`src/rtl/learn_pkg.sv`:
```
// learn_pkg: state and sign encodings shared by the perceptron training controller
package learn_pkg;
  typedef enum logic [2:0] {
    S_IDLE,
    S_CLEAR,
    S_FETCH,
    S_LOAD,
    S_EVAL,
    S_EPOCH_END,
    S_DONE
  } state_e;
  localparam logic [1:0] SGN_POS  = 2'b01;
  localparam logic [1:0] SGN_NEG  = 2'b11;
  localparam logic [1:0] SGN_SKIP = 2'b00;
  function automatic logic is_miss(input logic [1:0] t, input logic [1:0] s);
    return (t == SGN_POS || t == SGN_NEG) && s != t;
  endfunction
endpackage

```
`src/rtl/learn_sat_counter.sv`:
```
// learn_sat_counter: clearable up-counter that sticks at its maximum value
module learn_sat_counter #(
  parameter int W = 7
) (
  input  logic         clk,
  input  logic         rst,
  input  logic         clr_i,
  input  logic         inc_i,
  output logic [W-1:0] cnt_o
);
  logic [W-1:0] cnt_q;
  always_ff @(posedge clk)
    if (rst || clr_i) cnt_q <= '0;
    else if (inc_i && cnt_q != '1) cnt_q <= cnt_q + 1'b1;
  assign cnt_o = cnt_q;
endmodule

```
`src/rtl/perceptron_train_ctrl.sv`:
```
// perceptron_train_ctrl: epoch sequencer driving a two-input perceptron learning datapath
module perceptron_train_ctrl
  import learn_pkg::*;
#(
  parameter int AW        = 4,
  parameter int MAX_EPOCH = 64,
  parameter int EW        = 7
) (
  input  logic          clk,
  input  logic          rst,
  input  logic          start_i,
  input  logic [AW:0]   sample_count_i,
  input  logic [1:0]    t_in_i,
  input  logic [1:0]    sign_yin_i,
  output logic          mem_rd_en_o,
  output logic [AW-1:0] mem_addr_o,
  output logic          dp_clear_o,
  output logic          dp_load_o,
  output logic          dp_update_o,
  output logic          busy_o,
  output logic          ready_o,
  output logic          converged_o,
  output logic          timeout_o,
  output logic [EW-1:0] epoch_cnt_o,
  output logic [EW-1:0] err_cnt_o
);
  state_e        state_q;
  logic [AW:0]   cnt_q;
  logic [AW-1:0] idx_q;
  logic          go, last, conv, tmo, err_inc, err_clr, ep_inc;
  assign go      = start_i && (state_q == S_IDLE || state_q == S_DONE);
  assign last    = {1'b0, idx_q} == cnt_q - 1'b1;
  assign conv    = err_cnt_o == '0;
  assign tmo     = epoch_cnt_o == EW'(MAX_EPOCH - 1);
  assign err_inc = state_q == S_EVAL && is_miss(t_in_i, sign_yin_i);
  assign err_clr = go || (state_q == S_EPOCH_END && !conv && !tmo);
  assign ep_inc  = state_q == S_EPOCH_END;
  assign dp_update_o = err_inc;
  learn_sat_counter #(.W(EW)) u_err (
    .clk(clk), .rst(rst), .clr_i(err_clr), .inc_i(err_inc), .cnt_o(err_cnt_o)
  );
  learn_sat_counter #(.W(EW)) u_epoch (
    .clk(clk), .rst(rst), .clr_i(go), .inc_i(ep_inc), .cnt_o(epoch_cnt_o)
  );
  always_ff @(posedge clk) begin
    if (rst) begin
      state_q     <= S_IDLE;
      cnt_q       <= '0;
      idx_q       <= '0;
      mem_rd_en_o <= 1'b0;
      mem_addr_o  <= '0;
      dp_clear_o  <= 1'b0;
      dp_load_o   <= 1'b0;
      busy_o      <= 1'b0;
      ready_o     <= 1'b0;
      converged_o <= 1'b0;
      timeout_o   <= 1'b0;
    end else begin
      mem_rd_en_o <= 1'b0;
      dp_clear_o  <= 1'b0;
      dp_load_o   <= 1'b0;
      case (state_q)
        S_IDLE, S_DONE: if (start_i) begin
          cnt_q       <= sample_count_i;
          converged_o <= 1'b0;
          timeout_o   <= 1'b0;
          ready_o     <= sample_count_i == '0;
          busy_o      <= sample_count_i != '0;
          dp_clear_o  <= sample_count_i != '0;
          state_q     <= sample_count_i == '0 ? S_DONE : S_CLEAR;
        end
        S_CLEAR: begin
          idx_q       <= '0;
          mem_rd_en_o <= 1'b1;
          mem_addr_o  <= '0;
          state_q     <= S_FETCH;
        end
        S_FETCH: begin
          dp_load_o <= 1'b1;
          state_q   <= S_LOAD;
        end
        S_LOAD: state_q <= S_EVAL;
        S_EVAL: if (last) state_q <= S_EPOCH_END;
        else begin
          idx_q       <= idx_q + 1'b1;
          mem_rd_en_o <= 1'b1;
          mem_addr_o  <= idx_q + 1'b1;
          state_q     <= S_FETCH;
        end
        S_EPOCH_END: if (conv || tmo) begin
          converged_o <= conv;
          timeout_o   <= !conv;
          ready_o     <= 1'b1;
          busy_o      <= 1'b0;
          state_q     <= S_DONE;
        end else begin
          idx_q       <= '0;
          mem_rd_en_o <= 1'b1;
          mem_addr_o  <= '0;
          state_q     <= S_FETCH;
        end
        default: state_q <= S_IDLE;
      endcase
    end
  end
endmodule

```
`config.mk`:
```
export PLATFORM = ihp-sg13g2
export DESIGN_NAME = perceptron_train_ctrl
export DESIGN_NICKNAME = d
export VERILOG_FILES = /design/src/rtl/learn_pkg.sv /design/src/rtl/learn_sat_counter.sv /design/src/rtl/perceptron_train_ctrl.sv
export SDC_FILE = /design/constraint.sdc
export NUM_CORES = 1
export LEC_CHECK = 0
export BUFFER_PORTS_ARGS = -buffer_cell sg13g2_buf_2
export CAP_MARGIN = 20
export CORE_UTILIZATION = 45
export CTS_BUF_LIST = sg13g2_buf_2 sg13g2_buf_4 sg13g2_buf_8
export DETAILED_ROUTE_END_ITERATION = 12
export PLACE_DENSITY = 0.67
export SYNTH_ARGS = -nofsm -noshare
export SYNTH_HDL_FRONTEND = slang
export SYNTH_SLANG_ARGS = --single-unit
```
`constraint.sdc`:
```
create_clock -name clk -period 4 [get_ports clk]
set_clock_uncertainty 0.15 [all_clocks]
set_input_delay 0.8 -clock clk [delete_from_list [all_inputs] [get_ports clk]]
set_output_delay 0.8 -clock clk [all_outputs]
set_load 0.02 [all_outputs]
```
# After elaboration in Yosys (flattened, before gate mapping)
# Index checks and enable logic that the tools add are counted.
[totals]
ff_bits = 33
inputBits = 12
output_inout_bits = 26
[classes]
addsub = 4
eq_ne = 17
n_mux = 23
bitwise = 2
n_reduce_logical = 26
[ops]
columns = ["op", "n"]
rows = [
  ["3-bit case mux with 6 select lines", 1],
  ["7-bit by 1-bit adder with 7-bit output, second input constant", 2],
  ["7-bit != test, second input constant", 2],
  ["3-bit two-way mux", 4],
  ["4-bit case mux with 3 select lines", 1],
  ["1-bit two-way mux", 10],
  ["3-bit equality test, second input constant", 3],
  ["4-bit two-way mux", 2],
  ["2-bit != test, second input constant", 4],
  ["1-bit case mux with 2 select lines", 4],
  ["7-bit by 6-bit equality test with 1-bit output, second input constant", 1],
  ["1-bit logical AND", 7],
  ["7-bit zero test", 1],
  ["3-bit by 2-bit equality test with 1-bit output, second input constant", 2],
  ["1-bit logical OR", 6],
  ["3-bit AND reduction", 2],
  ["4-bit by 5-bit equality test with 1-bit output", 1],
  ["5-bit zero test", 1],
  ["5-bit nonzero test", 1],
  ["5-bit by 1-bit subtractor with 5-bit output, second input constant", 1],
  ["4-bit by 1-bit adder with 4-bit output, second input constant", 1],
  ["3-bit by 1-bit equality test with 1-bit output, second input constant", 1],
  ["3-bit zero test", 1],
  ["1-bit case mux with 3 select lines", 1],
  ["other kinds (10)", 12],
]

# Depth between registers and ports, before layout
# Gate-level depths: netlist of run 1.
[depth]
ltp_word = 6
mapped_depth = 7

# Cells and area by module
# From an unflattened synthesis of run 1, not the netlist that was laid out.
[unflattened]
hier_cells = 224
hier_area_um2 = 3478.2
[by_module_without_submodules]
columns = ["mod", "n_inst", "cells_each", "area_each_um2"]
rows = [
  ["perceptron_train_ctrl", 1, 144, 2157.3],
  ["learn_sat_counter", 2, 40, 660.4],
]

# Least setup slack after synthesis of run 1
# Ideal clock, no wire load.
[synth_timing]
kind = "input port to output port"
from = "input t_in_i[1]"
to = "output dp_update_o"
t_arrival_ns = 1.100
required_time_ns = 3.050
path_slack_ns = 1.950
path_stages = 3
n_path_buf = 0
cell_sequence = "xnor2_1 nand2_1 and3_1"
[synth_via]
elab_chain_cells = 4
elab_cells_between_ends = 6
[synth_rtl]
columns = ["item", "line", "text"]
rows = [
  ["start: declaration", "perceptron_train_ctrl.sv:13", "input logic [1:0] t_in_i,"],
  ["2-bit by 1-bit equality test with 1-bit output / 2-bit equality test (equally long branches)", "learn_pkg.sv:16", "return (t == SGN_POS || t == SGN_NEG) && s != t;"],
  ["1-bit logical OR", "learn_pkg.sv:16", ""],
  ["1-bit logical AND (*)", "learn_pkg.sv:16", ""],
  ["1-bit logical AND (*)", "perceptron_train_ctrl.sv:35", "assign err_inc = state_q == S_EVAL && is_miss(t_in_i, sign_yin_i);"],
  ["end: declaration", "perceptron_train_ctrl.sv:19", "output logic dp_update_o,"],
]
# Mark *: on every way between the ends. The rest lies on a longest branch, timed or not.

# Worst setup path in the final report of run 1
[layout_timing]
from = "input sign_yin_i[1]"
to = "output dp_update_o"
[layout_via]
elab_chain_cells = 3
[layout_rtl]
columns = ["item", "line", "text"]
rows = [
  ["start: declaration", "perceptron_train_ctrl.sv:14", "input logic [1:0] sign_yin_i,"],
  ["2-bit != test", "learn_pkg.sv:16", ""],
  ["1-bit logical AND", "learn_pkg.sv:16", ""],
  ["1-bit logical AND", "perceptron_train_ctrl.sv:35", ""],
]
# Every way passes these cells.

==> results.tsv, run 1 <==
metric	value	unit
status	finished clean	
muxShareOfSynthArea	1.069	%
cts-root-buf	buf_4	
cts_tree	built	
tap_cells	0	
crit_type	input pin to primary output	
report.final.slew_viol_count	0	
yosysSeqAreaShare	47.62	%
die_width	121.9	um
register_area	0.001617	sq mm
route.detailed.drc	0	
cts.repair.resized	0	
dp_hpwl	4711	um
finalHoldViolCount	0	
cp.required	3.05	ns
clock_sinks	33	
syn_area_per_cell	15.57	sq um
synth_compound_area_share	9.938	%
start_kind	input pin	
rsz0062_at_grt	no	
rows	22	
tns	0	ns
cpMaxStageDelayCell	and3_1	
tightest_slew	0.2617	ns
finalCriticalPeriod	2.192	ns
critPathArrivalTime	1.24	ns
dieArea	0.01485	sq mm
fillers	416	
synth_xor_area_share	5.559	%
setup_violations	0	
grt_pass1_wl	9900	um
antenna_cells	0	
reg2reg_from	idx_q[1]$_SDFFE_PP0P_	
path_common_cell	buf_2	
yosys_warnings	1	
finalWirelength	6041	um
synth_comb_area_leader	simple AND/OR/NAND/NOR gates	
hold_buffers	0	
htree_levels	3	
io_pins	38	
worstHoldStart	converged_o$_SDFFE_PP0P_	
grt_overflow	0	
start_util	47.25	%
place_congestion	0.4719	
fmax	456.2	MHz
synth_seq_cells	33	
power_leakage	202.6	nW
p_total	0.7417	mW
vias	1631	
multi_input_area	0.001669	sq mm
cts_buffer_depth	2	
cp-end-kind	primary output	
drive_gt1_share	17.70	%
nets	312	
max-cap-violations	0	
drt_iter0_markers	73	
power.density	179.1	mW/mm^2
firstDrtPassIters	4	
die_h	121.9	um
synthesis.area	0.003395	sq mm
area_delta_synth_final	22.02	%
synthCells	218	
synth_top_area_share	47.62	%
drv_fanout	0	
cts_inserted_buffers	9	
via_per_inst	5.348	
yosys.area.top_type	dfrbpq_1	
critical-path-max-stage-delay	0.13	ns
critPathMaxFanout	2	
grt_use_total	6.018	%
critPathLaunch	sign_yin_i[1]	
io_buffers	37	
clk_pin_slew	0.04	ns
finalCritPeriodShare	54.80	%
cts_setup_buffers	0	
holdCritPathClass	flop to flop	
synth_area_leaders	dfrbpq_1 48%, nand2_1 5.3%, a21oi_1 4.8%	
antenna_found_initial	0	
maxSlewHeadroom	89.56	%
irDropWorstVdd	1205	uV
insertion_delay	0.22	ns
ant_nets	0	
synthSimpleGateAreaFrac	32.60	%
coreArea	0.007185	sq mm
synth_cell_types	32	
grt_pass1_vias	1694	
grt_start_max_net_pins	9	
detail_route.wl_per_cell	19.81	um
worstPathCellList	buf_2 > xnor2_1 > nand2_1 > and3_1 > buf_2	
-- metal layers --
metal	up-vias	track usage, %	wire length, um
Metal5	-	0	0
Metal3	17	9.494	2666
Metal4	0	0	48
Metal1	913	-	-
Metal2	701	15.24	3327
-- final timing paths --
kind,depth (start not counted),slack (ns),endpoint
worst max-delay path,5,1.81,dp_update_o
worst min-delay path,2,0.15,converged_o$_SDFFE_PP0P_
worst max register to register,7,2.55,idx_q[2]$_SDFFE_PP0P_
worst min register to register,2,0.15,converged_o$_SDFFE_PP0P_
-- sequential cells by signal, indices dropped and copies added, names as in the netlist --
name	count
busy_o	1
cnt_q	5
converged_o	1
dp_clear_o	1
dp_load_o	1
idx_q	4
mem_rd_en_o	1
ready_o	1
state_q	3
timeout_o	1
u_epoch.cnt_o	7
u_err.cnt_o	7
-- stage by stage --
| step | hold WS, ns | setup WS (ns) | cell area (sq um) | instances | utilization, % |
|---|---|---|---|---|---|
| detailed placement | 0.1428 | 1.815 | 3974 | 289 | 55.30 |
| finish | 0.1528 | 1.808 | 4142 | 305 | 57.65 |
| global route | 0.1713 | 1.763 | 4142 | 305 | 57.65 |
| floorplan | 0.1681 | 1.950 | 3627 | 250 | - |
| global placement | 0.1383 | 1.828 | 3974 | 289 | 55.30 |
| CTS | 0.1543 | 1.807 | 4142 | 305 | 57.65 |
-- area by class of cell --
| cell class | instances | share of cell area, % |
|---|---|---|
| clock buffers | 9 | 3.154 |
| clock inverters | 7 | 0.9198 |
| inverters | 10 | 1.314 |
| multi-input cells | 168 | 40.30 |
| flip-flops and latches | 33 | 39.03 |
| tie cells | 33 | 5.782 |
| repair buffers | 45 | 9.505 |
-- power by group --
part,switching [mW],internal (mW)
sequential,0.0113,0.469
clock,0.0820,0.0875
combinational,0.0542,0.0378
-- cell usage in the layout, fill, tap and decap left out, drive strengths merged --
cell type	Yosys	layout
nand2b	13	13
and2	5	5
xnor2	8	8
inv	10	17
dfrbpq	33	33
a221oi	4	4
o21ai	5	5
nor4	6	6
nor2	22	22
or2	3	3
nand2	25	25
a21o	3	3
nor2b	9	9
a21oi	18	18
xor2	5	5
nand4	6	6
nand3	13	13
buf	6	54
and3	3	3
a22oi	3	3
nor3	10	10
or3	1	1
and4	4	4
mux2	2	2
tiehi	1	33
-- critical path, delay by kind of cell --
| family | cells | cell delay (ns) |
|---|---|---|
| AND/OR/NAND/NOR | 2 | 0.18 |
| buffers and inverters | 2 | 0.17 |
| XOR/XNOR | 1 | 0.09 |
-- cells in the mapped netlist --
cell type and number:
dfrbpq_1 33, nand2_1 25, nor2_1 21, a21oi_1 18, nand3_1 13, nand2b_1 12
inv_1 10, nor2b_1 9, xnor2_1 8, nor3_1 7, nand4_1 6, and2_1 5
nor4_1 5, o21ai_1 5, xor2_1 5, a221oi_1 4, buf_1 4, a21o_1 3
a22oi_1 3, and3_1 3, and4_1 3, nor3_2 3, buf_2 2, mux2_1 2
or2_1 2, and4_2 1, nand2b_2 1, nor2_2 1, nor4_2 1, or2_2 1
or3_1 1, tiehi 1
-- cell families (layout without fill, tap and decap cells) --
kind of cell,count (synthesis),count (layout)
buffers and inverters,16,71
other,1,33
xor gates and xnor gates,13,13
muxes,2,2
AOI/OAI and AO/OA,33,33
DFF,33,33
and+or+nand+nor,120,120
Note: power is estimated with default switching activity, not from simulation.
==> run 2: changes to the inputs <==
--- a/config.mk
+++ b/config.mk
@@ -10,7 +10,7 @@
 export CORE_UTILIZATION = 45
 export CTS_BUF_LIST = sg13g2_buf_2 sg13g2_buf_4 sg13g2_buf_8
 export DETAILED_ROUTE_END_ITERATION = 12
-export PLACE_DENSITY = 0.67
+export PLACE_DENSITY = 0.7
 export SYNTH_ARGS = -nofsm -noshare
 export SYNTH_HDL_FRONTEND = slang
 export SYNTH_SLANG_ARGS = --single-unit
==> constraint.sdc (replaced) <==
create_clock -name clk -period 1.95 [get_ports clk]
set_clock_uncertainty 0.15 [all_clocks]
set_input_delay 0.39 -clock clk [delete_from_list [all_inputs] [get_ports clk]]
set_output_delay 0.39 -clock clk [all_outputs]
set_load 0.02 [all_outputs]
==> run 2 against run 1 <==
- design area stayed put
- wire length is 0.35% higher
- cell count stayed put
- sequential share of layout area stayed put
- worst setup slack worse by 1.5 ns
- non-clock buffer count stayed put
- power is 110% higher
- sequential power is 110% higher
==> results.tsv, run 2 (synthesized netlist as in run 1, its figures left out) <==
metric	value	unit
status	finished clean	
tightest_slew	0.2549	ns
rows	22	
max-cap-violations	0	
grt_use_total	6.166	%
clk_pin_slew	0.04	ns
start_kind	flop	
power.density	368.6	mW/mm^2
fillers	424	
final_common_cell	buf_2	
finalHoldViolCount	0	
ant_nets	0	
irDropWorstVdd	9214	uV
p_sw_share	20.19	%
htree_levels	3	
cts_inserted_buffers	9	
maxSlewHeadroom	89.83	%
cts_buffer_depth	2	
critPathArrivalTime	1.09	ns
rr_worst_depth	7	
cts.repair.resized	0	
hold_buffers	0	
crit_type	flop to primary output	
io_pins	38	
finalWirelength	6062	um
clock_sinks	33	
cts_setup_buffers	0	
dieArea	0.01485	sq mm
holdCritPathClass	flop to flop	
cp.required	1.41	ns
internal-power	1.218	mW
insertion_delay	0.22	ns
r2r_setup_slack	0.49	ns
route.detailed.drc	0	
antenna_found_initial	0	
die_width	121.9	um
holdWs	0.1542	ns
grt_overflow	0	
drive_gt1_share	17.70	%
io_buffers	37	
drv_fanout	0	
start_util	47.25	%
cts_tree	built	
tap_cells	0	
cts-root-buf	buf_4	
min_delay_path_depth	2	
critPathMaxFanout	8	
sequentialPowerShare	64.5	%
place_congestion	0.4854	
tns	0	ns
finalCritPeriodShare	83.80	%
grt_pass1_wl	9979	um
switchingPower	0.3083	mW
vias	1623	
report.final.slew_viol_count	0	
pwr-share-comb	12.5	%
rsz0062_at_grt	no	
final_cell_mix	37 x buf_2, 33 x dfrbpq_1, 33 x tiehi	
detail_route.wl_per_cell	19.88	um
coreArea	0.007185	sq mm
setup_violations	0	
grt_start_max_net_pins	9	
via_per_inst	5.321	
area_delta_synth_final	22.02	%
nets	312	
dp_hpwl	4747	um
clkPwrFrac	23.0	%
finalCriticalPeriod	1.634	ns
die_h	121.9	um
reg2reg_from	idx_q[1]$_SDFFE_PP0P_	
drt_iter0_markers	81	
reg2reg_to	idx_q[2]$_SDFFE_PP0P_	
grt_pass1_vias	1672	
worstHoldStart	busy_o$_SDFFE_PP0P_	
power_leakage	201.8	nW
firstDrtPassIters	4	
worstHoldEndpoint	busy_o$_SDFFE_PP0P_	
antenna_cells	0	
cp-end-kind	primary output	
fmax	612.0	MHz
-- run 2: metal layers --
layer | routed length (um) | track usage [%] | vias up | share of wire [%]
Metal5 | 0 | 0 | - | 0
Metal4 | 10 | 0 | 0 | 0.16
Metal2 | 3321 | 15.18 | 703 | 55
Metal3 | 2730 | 10.06 | 4 | 45
Metal1 | - | - | 916 | -
-- run 2: layout make-up --
type	count	area [sq um]	area share, %
clock inverters	7	38.10	0.9198
multi-input cells	168	1669	40.30
repair buffers	45	393.7	9.505
tie cells	33	239.5	5.782
inverters	10	54.43	1.314
flip-flops and latches	33	1617	39.03
clock buffers	9	130.6	3.154
-- run 2: metrics by stage --
step                      total power, mW  setup WS, ns  util [%]  area (sq um)  cells
after global placement              1.182        0.4844     55.30          3974    289
final                               1.527        0.3160     57.65          4142    305
after global routing                1.600        0.2097     57.65          4142    305
after CTS                           1.541        0.3109     57.65          4142    305
after floorplan                     1.129        0.6407         -          3627    250
after detailed placement            1.186        0.4602     55.30          3974    289
-- run 2: worst max path at each step --
stage | start | to | slack (ns) | depth (start not counted)
4_1_cts | state_q[1]$_SDFFE_PP0P_ | dp_update_o | 0.31 | 4
6_report | state_q[1]$_SDFFE_PP0P_ | dp_update_o | 0.32 | 4
5_1_grt | state_q[1]$_SDFFE_PP0P_ | dp_update_o | 0.21 | 4
2_1_floorplan | idx_q[2]$_SDFFE_PP0P_ | idx_q[2]$_SDFFE_PP0P_ | 0.64 | 6
3_3_place_gp | sample_count_i[4] | state_q[1]$_SDFFE_PP0P_ | 0.48 | 7
3_5_place_dp | sample_count_i[4] | state_q[1]$_SDFFE_PP0P_ | 0.46 | 7
-- run 2: power groups by stage --
stage	clock network, mW	registers, mW	logic (mW)
2_1_floorplan	0	1.00	0.129
3_3_place_gp	0	0.995	0.187
3_5_place_dp	0	0.996	0.190
4_1_cts	0.366	0.984	0.191
5_1_grt	0.397	0.989	0.215
6_report	0.352	0.985	0.190
-- run 2: critical path, cell delays in order (launching register included) --
cell and delay (ns):
dfrbpq_1 0.24, nand2b_1 0.15, nor2_2 0.19, and3_1 0.18, buf_2 0.11
==> run 3: changes to the inputs <==
--- a/config.mk
+++ b/config.mk
@@ -5,6 +5,7 @@
 export SDC_FILE = /design/constraint.sdc
 export NUM_CORES = 1
 export LEC_CHECK = 0
+export ABC_AREA = 1
 export BUFFER_PORTS_ARGS = -buffer_cell sg13g2_buf_2
 export CAP_MARGIN = 20
 export CORE_UTILIZATION = 45
==> constraint.sdc (replaced) <==
create_clock -name clk -period 1.43 [get_ports clk]
set_clock_uncertainty 0.15 [all_clocks]
set_input_delay 0.286 -clock clk [delete_from_list [all_inputs] [get_ports clk]]
set_output_delay 0.286 -clock clk [all_outputs]
set_load 0.02 [all_outputs]
==> run 3 against run 2 <==
- clock power rose by 36%
- critical path depth rose by 1
- utilization rose by 0.59 points
- register-to-register slack worse by 0.37 ns
- global-route usage decreased by 0.32 points
- non-clock buffer count up 6
- critical path type unchanged
- critical endpoint unchanged
- largest cell class is now flip-flops and latches
- largest power group unchanged
==> results.tsv, run 3 <==
metric	value	unit
cts_inserted_buffers	9	
start_util	46.58	%
fmax	743.6	MHz
cp.required	0.99	ns
place_congestion	0.4955	
via_per_inst	4.838	
ant_nets	0	
synth_seq_cells	33	
grt_pass1_vias	1612	
register_area	0.001618	sq mm
critical-path-max-stage-delay	0.21	ns
cts_buffer_depth	2	
die_width	120.5	um
synth_xor_area_share	2.646	%
max-cap-violations	0	
min_delay_path_depth	3	
firstDrtPassIters	4	
antenna_found_initial	0	
holdWs	0.09611	ns
drive_gt1_share	20.73	%
finalCritPeriodShare	94.04	%
drv_fanout	0	
worstHoldEndpoint	cnt_q[1]$_SDFFE_PP0P_	
synth_compound_area_share	8.434	%
worstPathCellList	inv_4 > nor3_2 > nand2_2 > a21oi_2 > buf_2	
clk_pin_slew	0.04	ns
status	finished clean	
crit_type	flop to primary output	
synth_top_area_share	49.12	%
multi_input_area	0.001468	sq mm
cts-root-buf	buf_4	
dp_hpwl	4581	um
rr_worst_depth	10	
critPathLaunch	state_q[2]$_SDFFE_PP0P_	
synth_area_leaders	dfrbpq_1 49%, nand2_1 9.3%, nor2_1 5.7%	
finalWirelength	5788	um
p_sw_share	26.57	%
critPathMaxFanout	5	
synthCells	232	
setup_violations	0	
cp.depth	5	
sequentialPowerShare	57.9	%
internal-power	1.907	mW
p_total	2.597	mW
irDropWorstVdd	9921	uV
grt_pass1_wl	9201	um
tightest_slew	0.1669	ns
clock_sinks	33	
power.density	631.2	mW/mm^2
fillers	414	
critPathArrivalTime	0.91	ns
tns	0	ns
finalHoldViolCount	0	
yosys.area.top_type	dfrbpq_1	
final_common_cell	nand2_1	
die_h	120.5	um
grt_start_max_net_pins	9	
ys.flop_type	dfrbpq_1	
dieArea	0.01453	sq mm
io_pins	38	
report.final.slew_viol_count	0	
coreArea	0.007065	sq mm
insertion_delay	0.22	ns
route.detailed.drc	0	
syn_area_per_cell	14.19	sq um
yosysSeqAreaShare	49.12	%
yosys-top-cells-count	42 x nand2_1, 33 x dfrbpq_1, 28 x inv_1	
htree_levels	3	
power_leakage	197.0	nW
synthSimpleGateAreaFrac	33.35	%
drt_iter0_markers	31	
synthesis.area	0.003291	sq mm
reg2reg_to	idx_q[2]$_SDFFE_PP0P_	
r2r_setup_slack	0.12	ns
clkPwrFrac	18.4	%
yosys_warnings	1	
cp-end-kind	primary output	
finalCriticalPeriod	1.345	ns
worstHoldStart	sample_count_i[1]	
io_buffers	37	
path_delay_family	flip-flops	
cpMaxStageDelayCell	dfrbpq_2	
tap_cells	0	
grt_overflow	0	
worst-path-buf-inv	2	
switchingPower	0.6902	mW
final_core_util	58.24	%
start_kind	flop	
nets	335	
reg2reg_from	u_epoch.cnt_o[0]$_SDFFE_PP0P_	
cts_tree	built	
final_cell_mix	42 x nand2_1, 38 x buf_2, 35 x inv_1	
synth_most_common_cell	nand2_1	
pwr-share-comb	23.7	%
maxSlewHeadroom	93.34	%
grt_use_total	5.847	%
muxShareOfSynthArea	0	%
synth_cell_types	29	
antenna_cells	0	
synth_comb_area_leader	simple AND/OR/NAND/NOR gates	
rows	22	
layout_setup_ws	0.08525	ns
vias	1587	
dp_slack	0.1005	ns
detail_route.wl_per_cell	17.65	um
holdCritPathClass	input pin to flop	
area_delta_synth_final	25.03	%
[run 3: cell types whose count changed after synthesis, sizes merged, moves of 7 or more]
cell,delta
nand2,+23
inv,+21
nor2,+9
nand2b,-7
[run 3: what timing repair did]
| action | in CTS | in global routing |
|---|---|---|
| setup buffers | 0 | 4 |
| gates resized for setup | 0 | 4 |
| hold endpoints to repair | 0 | 0 |
| setup endpoints to repair | 0 | 10 |
| hold buffers | 0 | 0 |
[run 3: kinds of logic (layout without fill, tap and decap cells)]
| group | Yosys count | count (layout) |
|---|---|---|
| AOI/OAI and AO/OA | 29 | 29 |
| and+or+nand+nor | 129 | 129 |
| xor gates and xnor gates | 6 | 6 |
| buffers and inverters | 34 | 98 |
| other | 1 | 33 |
| DFF | 33 | 33 |
[run 3: area by class of cell]
cell class | count | area share (%)
repair buffers | 51 | 10.67
inverters | 31 | 4.409
clock buffers | 9 | 3.175
tie cells | 33 | 5.820
flip-flops and latches | 33 | 39.33
multi-input cells | 164 | 35.67
clock inverters | 7 | 0.9259
[run 3: metrics by stage]
| stage | std cells | cell area, sq um |
|---|---|---|
| after floorplan | 264 | 3524 |
| after global placement | 308 | 3908 |
| after detailed placement | 308 | 3908 |
| after CTS | 324 | 4077 |
| after global routing | 328 | 4115 |
| final | 328 | 4115 |
[run 3: worst max-delay path by stage]
stage	endpoint	slack, ns
floorplan	u_err.cnt_o[3]$_SDFFE_PP0P_	0.14
global placement	idx_q[2]$_SDFFE_PP0P_	0.11
detailed placement	u_err.cnt_o[3]$_SDFFE_PP0P_	0.10
CTS	dp_update_o	0.04
global route	idx_q[1]$_SDFFE_PP0P_	-0.01
finish	dp_update_o	0.09
[run 3: worst reg2reg max path, delay by kind of cell (launching register included)]
| family | cells | stage delay [ns] |
|---|---|---|
| flops | 1 | 0.22 |
| simple gates | 10 | 0.84 |
[run 3: per-layer routing]
layer   up-vias  GRT usage (%)  wire (um)
Metal5        -              0          7
Metal4        2              0         77
Metal3       19          9.228       2496
Metal2      647          14.81       3207
Metal1      919              -          -
[run 3: power groups by stage]
stage | Sequential [mW] | Clock, mW | Combinational, mW
after floorplan | 1.54 | 0 | 0.411
after global placement | 1.51 | 0 | 0.601
after detailed placement | 1.52 | 0 | 0.605
after CTS | 1.50 | 0.493 | 0.607
after global routing | 1.52 | 0.535 | 0.692
final | 1.50 | 0.479 | 0.616
